--- src/rtl/lcd_write_arbiter.sv ---
// lcd_write_arbiter
// Lets several requesters share one character-LCD write path (the
// controller's start/done byte interface). Requests are arbitrated
// round-robin. The winner's byte and RS flag are latched and handed to the
// controller. After the controller reports done, a settling delay runs so
// the HD44780-style panel can finish the write. Only then does the owner
// receive a one-cycle acknowledge.

module lcd_write_arbiter #(
    parameter int                N_REQ      = 4,
    parameter int                DLY_W      = 18,
    parameter logic [DLY_W-1:0]  DLY_CYCLES = 18'h3FFFE
) (
    input  logic                 iCLK,
    input  logic                 iRST_N,
    input  logic [N_REQ-1:0]     iReq,
    input  logic [8*N_REQ-1:0]   iData,
    input  logic [N_REQ-1:0]     iRS,
    output logic [N_REQ-1:0]     oGrant,
    output logic [N_REQ-1:0]     oAck,
    output logic                 oBusy,
    output logic                 oStart,
    output logic [7:0]           oData,
    output logic                 oRS,
    input  logic                 iDone
);

    localparam int               PTR_W    = (N_REQ > 1) ? $clog2(N_REQ) : 1;
    localparam logic [N_REQ-1:0] ONE_HOT0 = N_REQ'(1);
    localparam logic [PTR_W-1:0] LAST_IDX = PTR_W'(N_REQ - 1);

    typedef enum logic [1:0] {
        ST_IDLE  = 2'd0,
        ST_START = 2'd1,
        ST_DELAY = 2'd2,
        ST_DONE  = 2'd3
    } state_t;

    state_t             r_state;
    logic [PTR_W-1:0]   r_ptr;      // highest-priority requester for the next arbitration
    logic [PTR_W-1:0]   r_owner;    // requester owning the transfer in flight
    logic [DLY_W-1:0]   r_cnt;      // settling-delay counter
    logic [N_REQ-1:0]   r_grant;
    logic [N_REQ-1:0]   r_ack;
    logic               r_busy;
    logic               r_start;
    logic [7:0]         r_data;
    logic               r_rs;

    logic               w_found;
    logic [PTR_W-1:0]   w_win;
    logic [PTR_W-1:0]   w_next_ptr;

    // Round-robin pick: first asserted request at or after r_ptr, wrapping.
    always_comb begin
        int               idx;
        logic [PTR_W-1:0] cand;
        // NOTE: every variable gets a value before the loop so no path leaves
        // it unassigned; otherwise synthesis would infer a latch.
        w_found = 1'b0;
        w_win   = '0;
        idx     = 0;
        cand    = '0;
        for (int k = 0; k < N_REQ; k++) begin
            idx  = (int'(r_ptr) + k) % N_REQ;
            cand = PTR_W'(idx);
            if (!w_found && iReq[cand]) begin
                w_found = 1'b1;
                w_win   = cand;
            end
        end
    end

    // Pointer moves to the requester just after the owner, wrapping at N_REQ.
    always_comb begin
        w_next_ptr = (r_owner == LAST_IDX) ? '0 : r_owner + PTR_W'(1);
    end

    // Transfer sequencer: IDLE -> START -> DELAY -> DONE, outputs registered.
    always_ff @(posedge iCLK or negedge iRST_N) begin
        // NOTE: every register is cleared on reset, including the latched
        // byte. A reset in the middle of a transfer must drop all outputs at
        // once, and no acknowledge may follow.
        if (!iRST_N) begin
            r_state <= ST_IDLE;
            r_ptr   <= '0;
            r_owner <= '0;
            r_cnt   <= '0;
            r_grant <= '0;
            r_ack   <= '0;
            r_busy  <= 1'b0;
            r_start <= 1'b0;
            r_data  <= '0;
            r_rs    <= 1'b0;
        end else begin
            // NOTE: state uses non-blocking assignments. Every register then
            // updates from the values it held before the edge, whatever the
            // statement order.
            case (r_state)
                ST_IDLE: begin
                    r_ack <= '0;
                    if (w_found) begin
                        // Request and payload are sampled only here.
                        r_owner <= w_win;
                        r_grant <= ONE_HOT0 << w_win;
                        r_data  <= iData[{w_win, 3'b000} +: 8];
                        r_rs    <= iRS[w_win];
                        r_start <= 1'b1;
                        r_busy  <= 1'b1;
                        r_state <= ST_START;
                    end
                end

                ST_START: begin
                    // Hold start and payload until the controller reports done.
                    if (iDone) begin
                        r_start <= 1'b0;
                        r_cnt   <= '0;
                        r_state <= ST_DELAY;
                    end
                end

                ST_DELAY: begin
                    // DLY_CYCLES+1 clocks of settling time; grant stays held.
                    if (r_cnt == DLY_CYCLES) begin
                        r_cnt   <= '0;
                        r_grant <= '0;
                        r_ack   <= ONE_HOT0 << r_owner;
                        r_ptr   <= w_next_ptr;
                        r_state <= ST_DONE;
                    end else begin
                        r_cnt <= r_cnt + DLY_W'(1);
                    end
                end

                ST_DONE: begin
                    // Acknowledge lasts exactly this one cycle.
                    r_ack   <= '0;
                    r_busy  <= 1'b0;
                    r_state <= ST_IDLE;
                end

                default: begin
                    r_state <= ST_IDLE;
                end
            endcase
        end
    end

    assign oGrant = r_grant;
    assign oAck   = r_ack;
    assign oBusy  = r_busy;
    assign oStart = r_start;
    assign oData  = r_data;
    assign oRS    = r_rs;

endmodule

--- config.mk ---
export PLATFORM = asap7
export DESIGN_NAME = lcd_write_arbiter
export DESIGN_NICKNAME = d
export VERILOG_FILES = /design/src/rtl/lcd_write_arbiter.sv
export SDC_FILE = /design/constraint.sdc
export NUM_CORES = 1
export LEC_CHECK = 0
export BUFFER_PORTS_ARGS = -buffer_cell BUFx2_ASAP7_75t_R
export CORE_ASPECT_RATIO = 1.75
export CORE_MARGIN = 1
export CORE_UTILIZATION = 40
export CORNER = BC
export DETAILED_ROUTE_END_ITERATION = 7
export GPL_TIMING_DRIVEN = 0
export PLACE_DENSITY = 0.68
export SLEW_MARGIN = 10
export SYNTH_ARGS = -nofsm -noshare
export SYNTH_HDL_FRONTEND = slang
export SYNTH_SLANG_ARGS = --single-unit
--- constraint.sdc ---
# times in ps, capacitances in fF
create_clock -name iCLK -period 310 [get_ports iCLK]
set_input_delay 31 -clock iCLK [delete_from_list [all_inputs] [get_ports iCLK]]
set_output_delay 31 -clock iCLK [all_outputs]
set_load 0.5 [all_outputs]
Word level (Yosys, flattened, before mapping)
Cells that the tools add are included.
- register bits after elaboration: 43
- input bits: 43
- $add $sub $neg: 5
- order comparisons: 5
- eq/ne operators: 8
- shift-type cells: 3
- muxes and demuxes: 35
- reduce and logical (&&, ||, !) cells: 21
- operators by type and width (cell ; number):
    two-way mux 18 bit ; 2
    case mux 18 bit (2 select lines) ; 1
    indexed part select 32 x 6 -> 8 bit ; 1
    adder 18 x 1 -> 18 bit (second input constant) ; 1
    equality test 18 bit (second input constant) ; 1
    two-way mux 2 bit ; 8
    case mux 4 bit (2 select lines) ; 2
    < comparator 2 x 3 -> 1 bit (second input constant) ; 5
    two-way mux 4 bit ; 3
    two-way mux 1 bit ; 11
    binary-select mux 1 bit (select 2 bit) ; 5
    AND reduction 2 bit ; 5
    nonzero test 2 bit ; 5
    AND reduction 3 bit ; 3
    case mux 2 bit (4 select lines) ; 1
    left shift 1 x 2 -> 4 bit (first input constant) ; 2
    equality test 2 bit (second input constant) ; 3
    inequality test 2 bit (second input constant) ; 3
    adder 2 x 1 -> 2 bit (second input constant) ; 2
    adder 2 bit (second input constant) ; 2
    case mux 1 bit (2 select lines) ; 2
    logical AND 1 bit ; 3
    zero test 1 bit ; 3
    equality test 2 x 1 -> 1 bit (second input constant) ; 1
    2 further kinds ; 2

Longest topological paths before layout
Gate-level depths: netlist (run 1).
- depth after elaboration: 15
- depth in mapped cells: 7
- mapped depth without buffers: 5

Worst setup path before layout (run 1)
Ideal clock, no wire load.
- path kind: reg-to-reg
- from: register r_cnt[9]
- to: register r_cnt[7]
- setup time: 5.9 ps
- arrival time: 214.4 ps
- slack: 89.7 ps
- cell stages (with the launch flop): 7
- buffers on the path: 1
- cells stage by stage: DFFASRHQNx1 OR4x1 OR5x1 OA21x2 OR2x2 BUFx6f OA211x2
- cells in the longest elaborated chain, start to end: 3
- RTL lines (what ; line ; source):
    start: declaration ; 42 ; logic [DLY_W-1:0] r_cnt;
    start signal: assignment ; 132 ; r_cnt <= r_cnt + DLY_W'(1);
    equality test 18 bit ; 125 ; if (r_cnt == DLY_CYCLES) begin
    two-way mux 18 bit ; 125 ;
    case mux 18 bit (2 select lines) ; 99 ; case (r_state)
No other way between the ends.
A chain may end at the register's enable or synchronous reset.

Worst setup path in the final report (run 1)
Same ends and word-level chain as after synthesis.

==> impl_metrics.toml, run 1 <==
[timing]
whs_ps = 5.68
period_minus_slack_ps = 240
worst_pin_slew_ps = 152
finalSetupViolCount = 0
max_freq_ghz = 4.17
slew_violations = 0
rsz0062_at_grt = "false"
fin_crit_sh_pct = 77.4
fin_setup_tns_ps = 0
clock_skew_ps = 2.75
hold_viol_final = 0
relSlewSlack_pct = 52.5

[drt]
m4WireLength_um = 79
drtPass1Iterations = 4
drt-total-wl_um = 872
m2_length_um = 271
vias = 3178
ant_nets = 0
vias_per_cell = 6.39
dr_wl_m3_um = 496
drc = 0
wl_per_cell_um = 1.75
dr.first_iter.drc_count = 80

[critical_path]
endpoint_kind = "flip-flop"
critPathSlowestCell = "DFFASRHQNx1"
crit_path_cell_trace = "OR4x1 > OR5x1 > OA21x2 > OR2x2 > BUFx6f > OA211x2"
max_stage_delay_ps = 61
r2r-start = "r_cnt[9]$_DFFE_PN0P_"
crit_path_start_kind = "flip-flop"
arrival_ps = 279
worstPathMaxFanout = 10
cp.required_ps = 349
reg2reg_depth = 6
startpoint = "r_cnt[9]$_DFFE_PN0P_"
r2r_slack_ps = 70
critPathKind = "flip-flop to flip-flop"
reg2reg_to = "r_cnt[7]$_DFFE_PN0P_"

[global_routing]
grt_pass1_wl_mm = 1.38
grt_max_degree = 44
grt-ovfl-total = 0
grt_pass1_vias = 3008
grt_use_total_pct = 7.51

[synth]
ys_warn_count = 1
yosys_register_bits = 43
ys.flop_type = "DFFASRHQNx1"
netlist-cell-type-count = 32
synth_cells = 290
synthArstFlopShare_pct = 100
yosysSeqAreaShare_pct = 41.3
syn_area_sq_um = 39.5
synth_area_per_cell_sq_um = 0.136

[clocking]
clock_latency_ps = 43
cts_tree = "done"
cts_made_buffers = 5
clk_pin_slew_ps = 19
cts_root_buf = "BUFx4"
cts_num_sinks = 43
cts_resized = 0
clk_path_buf_depth = 2
post-cts-setup-buffers = 0
hold_buffers = 1
htreeDepth = 2

[final_layout]
layout_commonest_cell = "BUFx2"
final_nets = 444
instances_no_fill = 497
antenna_cells = 0
drive_gt1_share_pct = 36.7
final_cell_mix = "BUFx2, INVx1, DFFASRHQNx1, TIEHIx1, OA211x2"
area_growth_pct = 25.5

[placed_design]
dp.cells = 489
port-buffer-count = 61
post-dp-hpwl_um = 695
gp_congestion = 0.573

[power_and_ir_drop]
power_uw = 788
leakage_nw = 22.8
ir_drop_uv = 3480
power_density_nw_per_um2 = 15900

[floorplanning]
die_h_um = 15.1
die_x_um = 9.51
initial_core_util_pct = 40.9
rows = 48
dieArea_sq_um = 144
io-pin-count = 62
core_area_sq_um = 96.6

[worst_hold_path]
min_path_type = "input port to flip-flop"
holdPathStages = 3
hold_path_end = "r_state[0]$_DFFE_PN0P_"
min_from = "iDone"

[flow_run]
maxCapViolCount = 0

[run_status]
status = "complete, no violations"
[cell usage after synthesis, types with 2 or more instances]
cell type / n / area share (%)
OR2x2: 6 / 1.3
AOI221x1: 2 / 1.0
NAND2x1: 21 / 4.7
XNOR2x2: 2 / 0.81
AO221x1: 4 / 1.5
NOR2x1: 7 / 1.6
OR4x1: 17 / 4.4
AO31x2: 2 / 1.2
OR3x1: 7 / 1.6
AO21x1: 24 / 5.3
AND2x2: 7 / 1.6
OAI21x1: 8 / 2.4
NOR3x1: 3 / 1.2
OA21x2: 7 / 1.8
OA211x2: 39 / 12
AND3x1: 11 / 2.4
AO32x1: 8 / 2.4
BUFx2: 11 / 2.0
INVx1: 46 / 5.1
DFFASRHQNx1: 43 / 41
OR5x1: 4 / 1.2
[metal layers]
metal,GRT usage [%],vias to the layer above,share of wire (%)
M4,3.71,31,9.1
M7,0,-,0
M3,17.5,156,57
M5,2.11,0,2.8
M2,12.9,1762,31
M6,0,0,0
M1,-,1229,-
[layout make-up]
class / instances / area [sq um]
plain buffers: 13 / 1.04
fillers: 540 / 47.0
multi-input cells: 187 / 20.1
tie cells: 43 / 1.88
well taps: 96 / 2.80
flip-flops and latches: 43 / 16.3
repair buffers: 62 / 4.52
clock buffers: 7 / 0.919
inverters: 46 / 2.01
[logic make-up (layout without fill, tap and decap cells)]
logic type / after synthesis / in the layout / share of synthesized area [%]
xor+xnor: 3 / 3 / 1.22
buf+inv: 59 / 128 / 7.72
flops: 43 / 43 / 41.3
other cells: 1 / 43 / 0.111
simple gates: 85 / 85 / 20.5
compound gates: 99 / 99 / 29.1
[worst max-delay path: cells and delay by family (launching register included)]
| family | cells | cell delay [ps] |
|---|---|---|
| simple gates | 3 | 105 |
| flops | 1 | 61 |
| compound gates | 2 | 52 |
| buf+inv | 1 | 15 |
[how the worst max path moves through the flow]
stage	endpoint	slack, ps	cells after the start
final	r_cnt[7]$_DFFE_PN0P_	70	6
after global routing	r_cnt[7]$_DFFE_PN0P_	67	6
after CTS	r_cnt[7]$_DFFE_PN0P_	74	6
after detailed placement	r_cnt[8]$_DFFE_PN0P_	79	6
after global placement	r_cnt[8]$_DFFE_PN0P_	79	6
after floorplan	r_cnt[7]$_DFFE_PN0P_	90	6
[through the flow]
step                area [sq um]  setup slack [ps]  utilization (%)
floorplan                   41.3              89.7                -
global placement            48.6              79.0             50.3
detailed placement          48.6              78.5             50.3
CTS                         49.5              73.8             51.3
global route                49.5              66.7             51.3
finish                      49.5              70.2             51.3
[registers in the layout, summed over array words and instances, names as in the netlist]
register	count
oAck	4
oBusy	1
oData	8
oGrant	4
oRS	1
oStart	1
r_cnt	18
r_owner	2
r_ptr	2
r_state	2
[where the power goes]
| group | switching, mW | internal (mW) |
|---|---|---|
| logic | 0.184 | 0.183 |
| clock network | 0.0693 | 0.0750 |
| registers | 0.0435 | 0.233 |
| total | 0.296 | 0.492 |
(Power assumes the default switching activity.)
==> run 2, diff against run 1 <==
Clock period 310 ps to 242 ps, I/O delays scaled along.
==> impl_metrics.toml, run 2 (synthesis gave the netlist of run 1 again) <==
[flow_run]
maxCapViolCount = 0

[floorplanning]
io-pin-count = 62
die_h_um = 15.1
core_area_sq_um = 96.6
initial_core_util_pct = 40.9
rows = 48
die_x_um = 9.51
dieArea_sq_um = 144

[drt]
ant_nets = 0
wl_per_cell_um = 1.74
vias = 3177
drt-total-wl_um = 872
dr.first_iter.drc_count = 74
drc = 0
drtPass1Iterations = 4
vias_per_cell = 6.34

[critical_path]
arrival_ps = 271
endpoint_kind = "flip-flop"
worstPathMaxFanout = 10
critPathKind = "flip-flop to flip-flop"
r2r_slack_ps = 10
startpoint = "r_cnt[9]$_DFFE_PN0P_"
cp-endpoint = "r_cnt[7]$_DFFE_PN0P_"
cp.required_ps = 281
crit_path_start_kind = "flip-flop"
r2r-start = "r_cnt[9]$_DFFE_PN0P_"
reg2reg_depth = 6
reg2reg_to = "r_cnt[7]$_DFFE_PN0P_"

[clocking]
cts_root_buf = "BUFx4"
cts_num_sinks = 43
clock_latency_ps = 43
clk_path_buf_depth = 2
cts_tree = "done"
cts_made_buffers = 5
clk_pin_slew_ps = 19
htreeDepth = 2
cts_resized = 0

[power_and_ir_drop]
p_clk_share_pct = 18.2
power_mw = 1.01
p_switching_uw = 379
seq_power_share_pct = 35.2
p_int_uw = 631
leakage_nw = 23.3
power_density_nw_per_um2 = 20200
combPwrFrac_pct = 46.6
netSwitchingFraction_pct = 37.5
ir_drop_uv = 4480

[placed_design]
gp_congestion = 0.573
place_ws_ps = 10.5
port-buffer-count = 61
post-dp-hpwl_um = 695

[global_routing]
grt_max_degree = 44
grt_pass1_vias = 3015
grt_use_total_pct = 7.52
grt-ovfl-total = 0
grt_pass1_wl_mm = 1.38

[final_layout]
final_cell_mix = "BUFx2, INVx1, DFFASRHQNx1, TIEHIx1, OA211x2"
final_nets = 448
multi_input_area_sq_um = 20.1
drive_gt1_share_pct = 37.3
fin_util_pct = 51.6
fillCellCount = 539
antenna_cells = 0
top_register = "r_cnt"
area_growth_pct = 26.4
layout_commonest_cell = "BUFx2"
register_area_sq_um = 16.3
largest_reg_flops = 18

[timing]
whs_ps = -1.21
relSlewSlack_pct = 52.1
max_freq_ghz = 4.32
fin_setup_tns_ps = 0
slew_violations = 0
worst_slack_ps = 10.4
rsz0062_at_grt = "false"
fin_crit_sh_pct = 95.7
finalSetupViolCount = 0
worst_pin_slew_ps = 153
hold_viol_final = 3
clock_skew_ps = 2.66
period_minus_slack_ps = 232

[run_status]
violations = "hold timing"
status = "finished, violations left"

[worst_hold_path]
min_path_type = "input port to asynchronous set/reset pin"
## run 2: cell types whose count changed in the layout (fill, tap and decap cells not counted)
cell,previous run,this run
BUFx3,1,4
BUFx2,73,74
## run 2: area by class of cell
cell class	count	share of cell area, %
buffer	13	2.08
clock buffer	7	1.84
inverter	46	4.03
multi-input combinational	187	40.3
sequential	43	32.7
tap	96	5.61
tie	43	3.77
timing repair buffer	66	9.73
## run 2: worst max-delay path, cell delays in order, from the launching register on
cell and delay (ps):
DFFASRHQNx1 54, OR4x1 38, OR5x1 46, OA21x2 24, OR2x2 19, BUFx6f 15, OA211x2 28
## run 2: routing by layer
metal | global-route usage [%] | wire (um) | vias up
M5 | 2.11 | 23 | 0
M6 | 0 | 0 | 0
M3 | 17.6 | 496 | 165
M7 | 0 | 0 | -
M1 | - | - | 1237
M4 | 3.68 | 79 | 26
M2 | 12.9 | 273 | 1749
## run 2: how the worst min path moves through the flow
| stage | from | to | slack [ps] | depth (start not counted) |
|---|---|---|---|---|
| floorplan | iRST_N | oAck[0]$_DFFE_PN0P_ | 7 | 0 |
| global placement | iDone | r_state[0]$_DFFE_PN0P_ | 34 | 2 |
| detailed placement | iDone | r_state[0]$_DFFE_PN0P_ | 34 | 2 |
| CTS | iRST_N | r_cnt[9]$_DFFE_PN0P_ | 8 | 1 |
| global route | iRST_N | r_cnt[13]$_DFFE_PN0P_ | 0.2 | 1 |
| finish | iRST_N | r_cnt[13]$_DFFE_PN0P_ | -1 | 1 |
## run 2: timing repair
| action | in CTS | in global routing |
|---|---|---|
| endpoints found under the setup margin | 0 | 1 |
| setup buffers | 0 | 3 |
| hold buffers | 2 | 0 |
| hold endpoints to repair | 1 | 0 |
## run 2: power groups by stage
stage | registers [mW] | logic (mW) | clock network (mW)
finish | 0.355 | 0.471 | 0.184
global route | 0.359 | 0.494 | 0.192
CTS | 0.355 | 0.474 | 0.186
detailed placement | 0.361 | 0.472 | 0
global placement | 0.360 | 0.467 | 0
floorplan | 0.354 | 0.362 | 0
## run 2: metrics by stage
step / cell area, sq um / std cells
2_1_floorplan: 41.3 / 332
3_3_place_gp: 48.6 / 489
3_5_place_dp: 48.6 / 489
4_1_cts: 49.6 / 498
5_1_grt: 49.9 / 501
6_report: 49.9 / 501
==> run 3, diff against run 2 <==
Settings changed: GPL_TIMING_DRIVEN 0 to 1.
==> impl_metrics.toml, run 3 (synthesis gave the netlist of run 1 again) <==
[final_layout]
final_nets = 445
area_growth_pct = 26.0
fillCellCount = 532
antenna_cells = 0
fin_area_sq_um = 49.7
final_cell_mix = "BUFx2, INVx1, DFFASRHQNx1, TIEHIx1, OA211x2"
fin_util_pct = 51.5
top_register = "r_cnt"
drive_gt1_share_pct = 37.0
layout_commonest_cell = "BUFx2"
largest_reg_flops = 18

[floorplanning]
die_x_um = 9.51
rows = 48
die_h_um = 15.1
io-pin-count = 62
dieArea_sq_um = 144
initial_core_util_pct = 40.9
core_area_sq_um = 96.6

[drt]
wl_per_cell_um = 1.72
dr.first_iter.drc_count = 71
vias_per_cell = 6.18
drc = 0
drt-total-wl_um = 859
vias = 3083
drtPass1Iterations = 4
ant_nets = 0

[flow_run]
maxCapViolCount = 0

[timing]
worst_pin_slew_ps = 153
relSlewSlack_pct = 52.2
hold_viol_final = 0
whs_ps = -0.000520
slew_violations = 0
finalSetupViolCount = 0
rsz0062_at_grt = "false"
worst_slack_ps = 22.2
period_minus_slack_ps = 220
fin_crit_sh_pct = 90.8
fin_setup_tns_ps = 0
clock_skew_ps = 2.96
max_freq_ghz = 4.55

[critical_path]
crit_path_start_kind = "flip-flop"
reg2reg_depth = 5
r2r_slack_ps = 22
endpoint_kind = "flip-flop"
arrival_ps = 259
r2r-start = "r_cnt[10]$_DFFE_PN0P_"
worstPathMaxFanout = 13
cp.buffers_inverters = 0
reg2reg_to = "r_cnt[6]$_DFFE_PN0P_"
critPathSlowestCell = "DFFASRHQNx1"
max_stage_delay_ps = 45
crit_path_cell_trace = "OR4x1 > OR5x1 > OA21x2 > OR2x2 > OA211x2"
critPathKind = "flip-flop to flip-flop"
critPathTopFamily = "simple AND/OR/NAND/NOR gates"
cp.required_ps = 281

[placed_design]
place_area_sq_um = 48.7
port-buffer-count = 61
place_ws_ps = 26.5
gp_congestion = 0.548
post-dp-hpwl_um = 696

[clocking]
clock_latency_ps = 43
cts_root_buf = "BUFx4"
cts_resized = 0
clk_pin_slew_ps = 20
cts_num_sinks = 43
cts_made_buffers = 5
cts_tree = "done"
clk_path_buf_depth = 2
htreeDepth = 2

[worst_hold_path]
min_path_type = "input port to asynchronous set/reset pin"

[global_routing]
grt_pass1_vias = 3097
grt_use_total_pct = 7.55
grt_max_degree = 44
grt_pass1_wl_mm = 1.41
grt-ovfl-total = 0

[power_and_ir_drop]
leakage_nw = 23.6
ir_drop_uv = 5260
power_density_nw_per_um2 = 20000
power_uw = 993

[run_status]
status = "finished, violations left"
violations = "hold timing"
==> run 3: timing repair <==
action,CTS,global route
setup endpoints to repair,0,0
hold buffers,2,0
setup buffers,0,0
hold endpoints to repair,1,0
==> run 3: metal layers <==
| metal | track usage (%) | routed length [um] | vias to the layer above |
|---|---|---|---|
| M6 | 0 | 0 | 0 |
| M5 | 2.05 | 24 | 0 |
| M2 | 13.0 | 276 | 1696 |
| M7 | 0 | 0 | - |
| M4 | 3.36 | 68 | 24 |
| M3 | 17.9 | 489 | 131 |
| M1 | - | - | 1232 |
==> run 3: per-stage QoR <==
stage / cells / hold WS [ps]
4_1_cts: 499 / 5.82
5_1_grt: 499 / 3.49
3_3_place_gp: 489 / 33.9
6_report: 499 / -0.000520
2_1_floorplan: 332 / 7.30
3_5_place_dp: 489 / 34.2
==> run 3: final cells by class <==
type	count	area [sq um]	area share (%)
multi-input combinational	187	20.1	40.4
tap	96	2.80	5.63
sequential	43	16.3	32.8
inverter	46	2.01	4.05
clock buffer	6	0.744	1.50
clock inverter	2	0.175	0.352
tie	43	1.88	3.78
timing repair buffer	76	5.73	11.5
==> run 3: how the worst max path moves through the flow <==
stage,start,depth (start not counted),endpoint,slack [ps]
after floorplan,r_cnt[9]$_DFFE_PN0P_,6,r_cnt[7]$_DFFE_PN0P_,22
after global placement,r_cnt[10]$_DFFE_PN0P_,5,r_cnt[6]$_DFFE_PN0P_,28
after detailed placement,r_cnt[10]$_DFFE_PN0P_,5,r_cnt[6]$_DFFE_PN0P_,26
after CTS,r_cnt[10]$_DFFE_PN0P_,5,r_cnt[6]$_DFFE_PN0P_,23
after global routing,r_cnt[10]$_DFFE_PN0P_,5,r_cnt[6]$_DFFE_PN0P_,16
final,r_cnt[10]$_DFFE_PN0P_,5,r_cnt[6]$_DFFE_PN0P_,22
==> run 3: power by group <==
part / internal (mW) / total, mW / switching (mW)
combinational: 0.229 / 0.465 / 0.236
sequential: 0.299 / 0.351 / 0.0518
clock: 0.0827 / 0.177 / 0.0948
total: 0.611 / 0.993 / 0.382
==> run 3: worst register-to-register path: stages, from the launching register on <==
cell and delay (ps):
DFFASRHQNx1 45, OR4x1 37, OR5x1 38, OA21x2 30, OR2x2 33, OA211x2 34
